==> config.mk <==
export PLATFORM = asap7
export DESIGN_NAME = fixp_expand_acc
export DESIGN_NICKNAME = d
export VERILOG_FILES = /design/src/rtl/fixp_expand_acc.sv
export SDC_FILE = /design/constraint.sdc
export NUM_CORES = 1
export LEC_CHECK = 0
export BUFFER_PORTS_ARGS = -buffer_cell BUFx2_ASAP7_75t_R
export CORE_UTILIZATION = 59
export CORNER = BC
export DETAILED_ROUTE_END_ITERATION = 10
export PLACE_DENSITY = 0.82
export SETUP_SLACK_MARGIN = 30.0
export SYNTH_ARGS = -nofsm -noshare
export SYNTH_HDL_FRONTEND = slang
export SYNTH_SLANG_ARGS = --single-unit
==> constraint.sdc <==
# times in ps, capacitances in fF
create_clock -name i_clock -period 380 [get_ports i_clock]
set_input_delay 95 -clock i_clock [delete_from_list [all_inputs] [get_ports i_clock]]
set_output_delay 95 -clock i_clock [all_outputs]
set_load 5 [all_outputs]
==> src/rtl/fixp_expand_acc.sv <==
// fixp_expand_acc
//   Widens narrow signed fixed-point samples S(NB_XI,NBF_XI) to
//   S(NB_XO,NBF_XO) and sums N_ACC of them per block, emitting one wide
//   block sum through a valid/ready output register.
//
//   Build option: define FIXP_ACC_SAT_EN to make every accumulation step
//   saturate and to add the sticky o_sat port. Without it, additions wrap
//   modulo 2^NB_XO and the integrator provides the headroom.
//
// Ports
//   i_clock    rising-edge clock
//   i_reset_n  synchronous active-low reset
//   i_data     narrow input sample
//   i_valid    i_data valid
//   o_ready    a sample can be accepted this cycle
//   i_clear    discard the current partial block
//   o_data     block sum (held until popped)
//   o_valid    o_data holds an unread block sum
//   i_ready    downstream accepts o_data
//   o_sat      sticky saturation flag (FIXP_ACC_SAT_EN only)

module fixp_expand_acc #(
    parameter int NB_XI  = 8,
    parameter int NBF_XI = 6,
    parameter int NB_XO  = 20,
    parameter int NBF_XO = 12,
    parameter int N_ACC  = 4
) (
    input  logic              i_clock,
    input  logic              i_reset_n,
    input  logic [NB_XI-1:0]  i_data,
    input  logic              i_valid,
    output logic              o_ready,
    input  logic              i_clear,
    output logic [NB_XO-1:0]  o_data,
    output logic              o_valid,
    input  logic              i_ready
`ifdef FIXP_ACC_SAT_EN
    ,
    output logic              o_sat
`endif
);

    localparam int CW = (N_ACC > 1) ? $clog2(N_ACC) : 1;
    localparam logic [CW-1:0] LAST = CW'(N_ACC - 1);
    localparam int PAD  = (NBF_XO >= NBF_XI) ? (NBF_XO - NBF_XI) : 0;
    localparam int DROP = (NBF_XO >= NBF_XI) ? 0 : (NBF_XI - NBF_XO);

    localparam logic [0:0] ST_ACCUM = 1'b0;
    localparam logic [0:0] ST_HOLD  = 1'b1;

    logic [0:0]               state;
    logic [NB_XO-1:0]         acc;
    logic [CW-1:0]            cnt;

    logic signed [NB_XI-1:0]  x_in;
    logic signed [NB_XO-1:0]  x_wide;
    logic [NB_XO-1:0]         acc_base;
    logic [CW-1:0]            cnt_base;
    logic [NB_XO-1:0]         sum_red;
    logic                     acc_en;
    logic                     pop;
    logic                     complete;

`ifdef FIXP_ACC_SAT_EN
    logic [NB_XO:0]           sum;
    logic                     ovf;
    logic                     sat;
`else
    // Wrapping mode keeps only the low NB_XO bits, so the carry bit of the
    // NB_XO+1-bit addition is never formed.
    logic [NB_XO-1:0]         sum;
`endif

    // Widening: sign-extend, then either append fractional zeros or
    // floor-truncate surplus fractional bits with an arithmetic shift.
    always_comb begin
        x_in = i_data;
        if (NBF_XO >= NBF_XI) begin
            x_wide = NB_XO'(x_in) <<< PAD;
        end else begin
            x_wide = NB_XO'(x_in >>> DROP);
        end
    end

    assign o_valid  = state[0];
    assign o_ready  = ~state[0] | i_ready;
    assign acc_en   = i_valid & o_ready;
    assign pop      = state[0] & i_ready;

    // A clear in the same cycle as an accepted sample starts a fresh block
    // with that sample, so both operands are taken from the cleared values.
    assign acc_base = i_clear ? '0 : acc;
    assign cnt_base = i_clear ? '0 : cnt;
    assign complete = acc_en & ~i_clear & (cnt == LAST);

`ifdef FIXP_ACC_SAT_EN
    always_comb begin
        sum = {acc_base[NB_XO-1], acc_base} + {x_wide[NB_XO-1], x_wide};
        ovf = sum[NB_XO] ^ sum[NB_XO-1];
        if (ovf) begin
            sum_red = sum[NB_XO] ? {1'b1, {(NB_XO-1){1'b0}}}
                                 : {1'b0, {(NB_XO-1){1'b1}}};
        end else begin
            sum_red = sum[NB_XO-1:0];
        end
    end
    assign o_sat = sat;
`else
    always_comb begin
        sum     = acc_base + x_wide;
        sum_red = sum;
    end
`endif

    always_ff @(posedge i_clock) begin
        if (!i_reset_n) begin
            state  <= ST_ACCUM;
            acc    <= '0;
            cnt    <= '0;
            o_data <= '0;
`ifdef FIXP_ACC_SAT_EN
            sat    <= 1'b0;
`endif
        end else begin
            if (pop) begin
                state <= ST_ACCUM;
            end
            if (i_clear) begin
                acc <= '0;
                cnt <= '0;
            end
            if (acc_en) begin
                if (complete) begin
                    // Completing a block overrides a same-cycle pop so
                    // back-to-back blocks stay in HOLD.
                    o_data <= sum_red;
                    state  <= ST_HOLD;
                    acc    <= '0;
                    cnt    <= '0;
                end else begin
                    acc <= sum_red;
                    cnt <= cnt_base + CW'(1);
                end
            end
`ifdef FIXP_ACC_SAT_EN
            if (acc_en && ovf) begin
                sat <= 1'b1;
            end
`endif
        end
    end

endmodule

==> results of run 1 <==
## layout make-up
class	instances	area, sq um	area share [%]
Clock buffer	7	1.24	2.86
Clock inverter	1	0.117	0.270
Inverter	40	1.75	4.04
Multi-Input combinational cell	212	23.0	53.3
Sequential cell	43	12.5	29.0
Tap cell	58	1.69	3.91
Timing Repair Buffer	38	2.89	6.67
## tightest hold or removal path: stages, from the launching register on
cell and delay, ps:
DFFHQNx1 42, AO21x1 15, AOI21x1 5
## power groups by stage
stage	logic [mW]	registers [mW]	clock network, mW
floorplan	0.0777	0.188	0
global placement	0.0848	0.190	0
detailed placement	0.0854	0.190	0
CTS	0.0856	0.183	0.157
global route	0.0894	0.184	0.162
finish	0.0857	0.183	0.157
## placed cells by master, fill, tap and decap left out, types with 2 or more instances in the layout
cell type  synthesis  final
AOI21x1            5      5
NAND2x1           16     16
AND4x1             2      2
BUFx3              1      3
NOR2x1            21     21
AND3x1            16     16
MAJx2              3      3
OR3x1              5      5
AND2x2            19     19
AO21x1            20     20
INVx1             40     40
XNOR2x2           18     18
OA211x2           25     25
AO32x1            17     17
OAI21x1            6      6
OR4x1              2      2
OA21x2             7      7
BUFx24             0      2
XNOR2x1            3      3
OR2x2             14     14
DFFHQNx1          43     43
BUFx2             18     39
XOR2x2             6      6
## state kept, by name, indices dropped and copies added (netlist names)
register and count:
acc 20, cnt 2, o_data 20, o_valid 1
## kinds of logic after synthesis
kind of cell | count (synthesis) | share of synthesized area [%]
adders and majority gates | 4 | 1.53
xor gates and xnor gates | 27 | 11.2
and+or+nand+nor | 97 | 22.2
DFF | 43 | 32.1
buffers and inverters | 61 | 8.82
AOI/OAI and AO/OA | 84 | 24.1
## per-layer routing
layer  vias up  wire, um
M1        1111         -
M2        1409       277
M3         127       299
M4          20        68
M5           0        13
M6           0         0
M7           -         0
## stage by stage
step                      setup slack (ps)  total power, mW  cell area (sq um)  cells  util (%)
after floorplan                       39.5            0.266               39.0    316         -
final                                 83.9            0.426               43.3    399      68.2
after detailed placement              37.5            0.275               41.9    391      66.1
after global placement                38.7            0.274               41.9    391      66.1
after CTS                             84.6            0.426               43.3    399      68.2
after global routing                  77.4            0.436               43.3    399      68.2
## path summary, 6_finish.rpt
kind                end  cells after the start
max             acc[16]                     11
min          o_data[11]                      2
max reg2reg     acc[16]                     10
min reg2reg  o_data[11]                      2
==> run_results.csv, run 1 <==
group,metric,value,unit
status,outcome,"finished clean",
global_routing,grt-ovfl-total,0,
synth,synth_cells,316,
placed_design,io_buffers,34,
floorplanning,rows,29,
min_path,hp-start,"o_data[11]",
sta,tns,0,ps
worst_setup_path,required,412,ps
sta,period_minus_slack,296,ps
detailed_routing,drcViolationCount,0,
floorplanning,die_h,10.1,um
sta,finalHoldViolCount,0,
synth,yosysTopAreaCell,"DFFHQNx1",
worst_setup_path,arrival,328,ps
power_and_ir_drop,intPower,0.312,mW
floorplanning,start_util,61.5,%
synth,synth_area_leaders,"DFFHQNx1, OA211x2, XNOR2x2, AO32x1, NOR2x1",
synth,synth_ff_type,"DFFHQNx1",
global_routing,grt_pass1_vias,2476,
sta,fin_crit_sh,77.9,%
detailed_routing,drt_wl_total,659,um
detailed_routing,postRouteAntennaNets,0,
detailed_routing,first_pass_iters,4,
synth,ys_ff_latch,43,
cts,clk_path_buf_depth,2,
floorplanning,die_area,103,sq um
synth,synthesis.area,39.0,sq um
detailed_routing,dr.first_iter.drc_count,81,
worst_setup_path,crit_start,"i_clear",
sta,rsz0062_at_grt,"no",
power_and_ir_drop,ir_worst_vdd,2.68,mV
min_path,hold_path.class,"reg -> reg",
cells_and_area,final_nets,354,
global_routing,grt_use_total,8.49,%
cts,postCtsHoldBufs,0,
worst_setup_path,crit_fanout,4,
global_routing,gr-usage-m4,2.88,%
sta,finalSetupViolations,0,
power_and_ir_drop,p_leak,29.0,nW
power_and_ir_drop,p_seq_share,43.1,%
cts,clk_latency,43,ps
global_routing,grt_util_m2,21.5,%
global_routing,grt_busiest_layer,"M2",
job,max_cap_violations,0,
placed_design,finalWeightedCongestion,0.499,
worst_setup_path,crit_family,"compound AO/OA/AOI/OAI gates",
cts,clockRootBuffer,"BUFx2",
global_routing,grt_pass1_wl,1120,um
synth,async_reset_ff_share,0,%
power_and_ir_drop,switching_share,26.6,%
worst_setup_path,crit_chain,"BUFx2, NOR2x1, NAND2x1, FAx1, OR2x2, OA211x2, AO21x1, AO32x1, AO21x1, XOR2x2, AO32x1",
detailed_routing,viasPerCell,6.68,
synth,yosysWarnings,1,
worst_setup_path,r2r_slack,98,ps
sta,worst_pin_slew,104,ps
cells_and_area,fillers,353,
synth,syn_avg_cell_area,0.123,sq um
floorplanning,core_region_area,63.4,sq um
sta,hold_slack,47.9,ps
synth,synth.top_cell.area_share,32.1,%
synth,synth_cell_types,30,
placed_design,hpwlAfterDp,482,um
sta,slew_violations,0,
cells_and_area,area_growth,10.9,%
floorplanning,io_pins,35,
worst_setup_path,slowest_stage,"AO32x1",
cts,cts.clk_slew.worst_paths,35,ps
detailed_routing,vias,2667,
worst_setup_path,cp-start-kind,"primary input",
power_and_ir_drop,power.density,9840,nW/um^2
cts,cts-htree-levels,2,
power_and_ir_drop,p_clk_share,36.8,%
cells_and_area,diodes,0,
detailed_routing,wl_per_cell,1.65,um
sta,slew_headroom,67.5,%
cells_and_area,drive_above_1_share,41.6,%
power_and_ir_drop,p_sw,0.113,mW
synth,yosysSeqAreaShare,32.1,%
worst_setup_path,slowest_delay,32,ps
global_routing,grt_max_degree,44,
cts,cts.repair.resized,0,
synth,synth_nets,330,
sta,fmax,3.38,GHz
global_routing,m3_usage,15.4,%
worst_setup_path,path_buf_inv,1,
cts,cts.sink_count,43,
worst_setup_path,path_class,"in -> reg",
power_and_ir_drop,comb_power_share,20.1,%
cts,cts_setup_buffers,0,
synth,netlist_top_cells_count,"DFFHQNx1, INVx1, OA211x2",
synth,synth_most_common_cell,"DFFHQNx1",
sta,finalClockSkew,4.43,ps
cts,cts_made_buffers,5,
cts,cts_tree,"done",
worst_setup_path,crit_path_end_kind,"register",
worst_setup_path,r2r-start,"acc[6]",
floorplanning,die_x,10.1,um
No activity file was read; power rests on OpenSTA's default activity.
==> run 2, diff against run 1 <==
Clock period 380 ps to 280 ps, I/O delays scaled along.
==> run_results.csv, run 2 (synthesis results as in run 1) <==
group,metric,value,unit
status,outcome,"finished clean",
worst_setup_path,slowest_delay,50,ps
floorplanning,die_x,10.1,um
min_path,hold_path.class,"reg -> reg",
sta,rsz0062_at_grt,"yes",
sta,fmax,3.92,GHz
detailed_routing,vias,2855,
detailed_routing,viasPerCell,6.66,
cts,cts.clk_slew.worst_paths,31,ps
power_and_ir_drop,power.density,11300,nW/um^2
cells_and_area,area_growth,17.0,%
cells_and_area,fin_util,72.0,%
cells_and_area,final_common_cell,"DFFHQNx1",
detailed_routing,drcViolationCount,0,
worst_setup_path,crit_family,"compound AO/OA/AOI/OAI gates",
placed_design,hpwlAfterDp,546,um
placed_design,placed_cell_area,44.4,sq um
cts,clk_path_buf_depth,2,
worst_setup_path,path_buf_inv,0,
floorplanning,core_region_area,63.4,sq um
sta,finalClockSkew,3.69,ps
cts,cts_made_buffers,5,
cts,cts.sink_count,43,
floorplanning,rows,29,
cts,cts_tree,"done",
global_routing,grt-ovfl-total,0,
worst_setup_path,cp-start-kind,"register",
power_and_ir_drop,p_leak,31.6,nW
sta,tns,0,ps
global_routing,grt_max_degree,33,
sta,worst_pin_slew,77.1,ps
cts,cts-htree-levels,2,
worst_setup_path,crit_chain,"NOR2x2, NAND2x2, FAx1, OR2x2, OA211x2, AO21x1, AO32x1, AO21x1, XOR2x2, AO32x1",
cells_and_area,drive_above_1_share,47.2,%
detailed_routing,drt_wl_total,707,um
detailed_routing,postRouteAntennaNets,0,
detailed_routing,wl_per_cell,1.65,um
placed_design,dp_slack,-17.3,ps
global_routing,grt_pass1_vias,2689,
worst_setup_path,slowest_stage,"DFFHQNx2",
detailed_routing,dr.first_iter.drc_count,58,
global_routing,grt_pass1_wl,1170,um
sta,slew_violations,0,
sta,setup_ws,25.0,ps
worst_setup_path,path_class,"reg -> reg",
placed_design,io_buffers,34,
worst_setup_path,crit_path_end_kind,"register",
cells_and_area,diodes,0,
cts,clockRootBuffer,"BUFx2",
job,max_cap_violations,0,
detailed_routing,first_pass_iters,4,
sta,slew_headroom,75.9,%
power_and_ir_drop,ir_worst_vdd,2.69,mV
worst_setup_path,arrival,287,ps
worst_setup_path,crit_fanout,3,
worst_setup_path,required,312,ps
cells_and_area,reg.largest.list,"acc: 20 flops, o_data: 20 flops, cnt: 2 flops",
sta,finalSetupViolations,0,
sta,finalHoldViolCount,0,
cells_and_area,mostFrequentLayoutCells,"DFFHQNx1, INVx1, BUFx2, BUFx3, OA211x2",
floorplanning,start_util,61.5,%
cells_and_area,stdcell_area,45.7,sq um
cts,postCtsHoldBufs,0,
sta,fin_crit_sh,91.1,%
placed_design,finalWeightedCongestion,0.521,
cts,clk_latency,41,ps
floorplanning,io_pins,35,
sta,period_minus_slack,255,ps
floorplanning,die_area,103,sq um
cells_and_area,final_nets,384,
floorplanning,die_h,10.1,um
global_routing,grt_use_total,8.81,%
[run 2: routing by layer]
layer,track usage (%),wire (um),vias up
M1,-,-,1168
M2,21.3,274,1534
M3,17.3,348,136
M4,2.51,69,17
M5,1.69,14,0
M6,0,0,0
M7,0,0,-
[run 2: area by class of cell]
cell class,instances,area (sq um)
inverter,40,1.75
multi-input combinational,212,23.2
sequential,43,12.6
clock buffer,6,0.598
timing repair buffer,68,5.74
fill,363,17.8
clock inverter,2,0.175
tap,58,1.69
[run 2: report_power, final]
group | switching (mW) | internal [mW]
sequential | 0.00950 | 0.239
clock | 0.0830 | 0.0541
combinational | 0.0588 | 0.0720
[run 2: worst paths after layout]
| check | startpoint | to | slack [ps] | depth (start not counted) |
|---|---|---|---|---|
| max | acc[6] | acc[16] | 25 | 10 |
| min | o_data[11] | o_data[11] | 47 | 2 |
| max reg2reg | acc[6] | acc[16] | 25 | 10 |
| min reg2reg | o_data[11] | o_data[11] | 47 | 2 |
[run 2: worst reg2reg max path: stages, from the launching register on]
cell and delay, ps:
DFFHQNx2 50, NOR2x2 13, NAND2x2 11, FAx1 19
OR2x2 20, OA211x2 25, AO21x1 18, AO32x1 29
AO21x1 19, XOR2x2 25, AO32x1 18
[run 2: repair_timing]
action | in CTS | in global routing
gates resized for setup | 1 | 0
setup buffers | 2 | 3
endpoints found under the hold margin | 0 | 0
pin swaps | 1 | 4
setup endpoints to repair | 6 | 6
[run 2: metrics by stage]
step	hold slack, ps	power, mW	std cells
5_1_grt	49.8	0.529	429
6_report	47.2	0.517	429
4_1_cts	47.3	0.516	426
3_5_place_dp	45.9	0.386	416
3_3_place_gp	46.7	0.384	416
2_1_floorplan	43.9	0.363	316
==> run 3, diff against run 2 <==
Settings changed: ABC_AREA set to 1, CORE_MARGIN set to 1.2.
==> run_results.csv, run 3 <==
group,metric,value,unit
synth,yosysWarnings,1,
synth,yosysTopAreaCell,"DFFHQNx1",
sta,period_minus_slack,233,ps
floorplanning,die_area,115,sq um
floorplanning,core_region_area,66.9,sq um
cts,cts.sink_count,43,
detailed_routing,m4_length,69,um
status,outcome,"finished clean",
placed_design,dp_cells,426,
synth,yosysSeqAreaShare,30.5,%
cells_and_area,area_growth,12.4,%
floorplanning,die_h,10.7,um
global_routing,grt_max_degree,24,
power_and_ir_drop,p_leak,29.7,nW
global_routing,grt_use_total,7.97,%
global_routing,grt_pass1_wl,1180,um
detailed_routing,wl_m2,286,um
synth,synth.top_cell.area_share,30.5,%
power_and_ir_drop,power.density,11600,nW/um^2
cts,cts_tree,"done",
cts,clk_path_buf_depth,2,
synth,synth_ff_type,"DFFHQNx1",
worst_setup_path,path_class,"in -> reg",
cts,clockRootBuffer,"BUFx2",
cells_and_area,final_nets,387,
cts,postCtsHoldBufs,0,
min_path,hp-start,"o_data[19]",
detailed_routing,viasPerCell,6.43,
sta,finalClockSkew,5.39,ps
cells_and_area,diodes,0,
min_path,min_to,"o_data[19]",
min_path,hold_path.class,"reg -> reg",
cells_and_area,mostFrequentLayoutCells,"INVx1, DFFHQNx1, BUFx2, OAI21x1, NAND2x1",
worst_setup_path,crit_fanout,12,
placed_design,finalWeightedCongestion,0.531,
sta,slew_violations,0,
sta,rsz0062_at_grt,"no",
floorplanning,start_util,61.4,%
detailed_routing,dr.first_iter.drc_count,43,
cts,cts-htree-levels,2,
cts,cts_made_buffers,5,
min_path,holdPathStages,1,
worst_setup_path,slowest_stage,"FAx1",
synth,synth_nets,346,
synth,syn_avg_cell_area,0.124,sq um
sta,finalSetupViolations,0,
worst_setup_path,regToRegEndpoint,"acc[17]",
synth,synth_most_common_cell,"INVx1",
worst_setup_path,ff2ff_path_depth,11,
cells_and_area,final_common_cell,"INVx1",
worst_setup_path,arrival,263,ps
cells_and_area,layout.cells.non_filler,434,
synth,synth_cells,332,
synth,async_reset_ff_share,0,%
global_routing,grt_pass1_vias,2592,
synth,synthesis.area,41.1,sq um
cts,cts.clk_slew.worst_paths,32,ps
synth,netlist_top_cells_count,"INVx1, DFFHQNx1, OAI21x1",
worst_setup_path,slowest_delay,25,ps
cts,cts_setup_buffers,0,
sta,fmax,4.30,GHz
sta,tns,0,ps
synth,synth_cell_types,28,
detailed_routing,wl_m3,324,um
placed_design,placed_cell_area,45.2,sq um
cts,clk_latency,43,ps
power_and_ir_drop,finalPower,0.535,mW
worst_setup_path,crit_family,"simple AND/OR/NAND/NOR gates",
synth,ys_ff_latch,43,
detailed_routing,drt_wl_total,703,um
floorplanning,io_pins,35,
job,max_cap_violations,0,
placed_design,io_buffers,34,
floorplanning,rows,30,
worst_setup_path,crit_path_end_kind,"register",
sta,finalHoldViolCount,0,
cells_and_area,fillers,364,
power_and_ir_drop,ir_worst_vdd,3.77,mV
sta,slew_headroom,81.3,%
cells_and_area,stdcell_area,46.2,sq um
detailed_routing,vias,2790,
worst_setup_path,path_buf_inv,2,
sta,hold_slack,36.4,ps
worst_setup_path,crit_chain,"BUFx2, BUFx6f, NOR2x2, NAND2x2, FAx1, NAND2x1, OAI21x1, NAND2x2, NAND2x1, XOR2x1, NAND2x1, AOI21x1",
cells_and_area,reg.largest.list,"acc: 20 flops, o_data: 20 flops, cnt: 2 flops",
worst_setup_path,r2r_slack,67,ps
worst_setup_path,cp-start-kind,"primary input",
detailed_routing,wl_per_cell,1.62,um
cts,cts.repair.resized,0,
worst_setup_path,r2r-start,"acc[9]",
detailed_routing,highest_layer,"M5",
placed_design,hpwlAfterDp,572,um
synth,synth_area_leaders,"DFFHQNx1, OAI21x1, AOI21x1, NAND2x1, XOR2x2",
worst_setup_path,required,310,ps
sta,worst_pin_slew,59.8,ps
sta,fin_crit_sh,83.1,%
global_routing,grt-ovfl-total,0,
detailed_routing,drcViolationCount,0,
detailed_routing,first_pass_iters,4,
cells_and_area,drive_above_1_share,29.9,%
worst_setup_path,critPathMostFrequentCell,"NAND2x1",
detailed_routing,postRouteAntennaNets,0,
floorplanning,die_x,10.7,um
run 3: changes by cell type after synthesis, sizes merged, moves of 10 or more:
cell | before | now
OAI21 | 6 | 37
AOI21 | 5 | 31
OA211 | 25 | 0
NAND2 | 16 | 39
INV | 40 | 59
XNOR2 | 21 | 3
AO21 | 20 | 3
NOR2 | 22 | 37
OR2 | 14 | 1
XOR2 | 6 | 18
AO22 | 0 | 10
run 3: power breakdown:
group | leakage (nW) | switching (mW) | internal, mW
clock | 0.837 | 0.0891 | 0.0789
sequential | 7.05 | 0.00453 | 0.238
combinational | 21.8 | 0.0758 | 0.0487
run 3: how the worst max path moves through the flow:
| stage | from | end | slack, ps | cells past startpoint |
|---|---|---|---|---|
| floorplan | i_clear | o_data[14] | 22 | 11 |
| global placement | i_clear | o_data[18] | 13 | 13 |
| detailed placement | i_clear | o_data[18] | 9 | 13 |
| CTS | i_clear | acc[14] | 53 | 12 |
| global route | i_clear | acc[18] | 44 | 13 |
| finish | i_clear | acc[14] | 47 | 12 |
run 3: cells by family after synthesis:
group | share of synthesized area, %
flops | 30.5
xor+xnor | 8.24
fa+ha+maj | 0.497
compound gates | 26.8
simple gates | 24.1
buf+inv | 9.76
run 3: final cells by class:
class / instances / area, sq um / share of cell area [%]
Multi-Input combinational cell: 217 / 24.5 / 53.1
Sequential cell: 43 / 12.5 / 27.2
Timing Repair Buffer: 47 / 3.73 / 8.08
Inverter: 59 / 2.62 / 5.68
Tap cell: 60 / 1.75 / 3.79
Clock buffer: 6 / 0.802 / 1.74
Clock inverter: 2 / 0.204 / 0.442
run 3: through the flow:
stage | setup slack (ps) | utilization [%]
4_1_cts | 52.6 | 69.0
3_5_place_dp | 8.66 | 67.5
6_report | 47.3 | 69.0
2_1_floorplan | 22.3 | -
5_1_grt | 44.0 | 69.0
3_3_place_gp | 12.7 | 67.5
run 3: layer usage:
metal,vias to the layer above,track usage (%)
M2,1496,19.3
M7,-,0
M5,0,1.96
M1,1134,-
M3,136,15.3
M6,0,0
M4,24,2.21
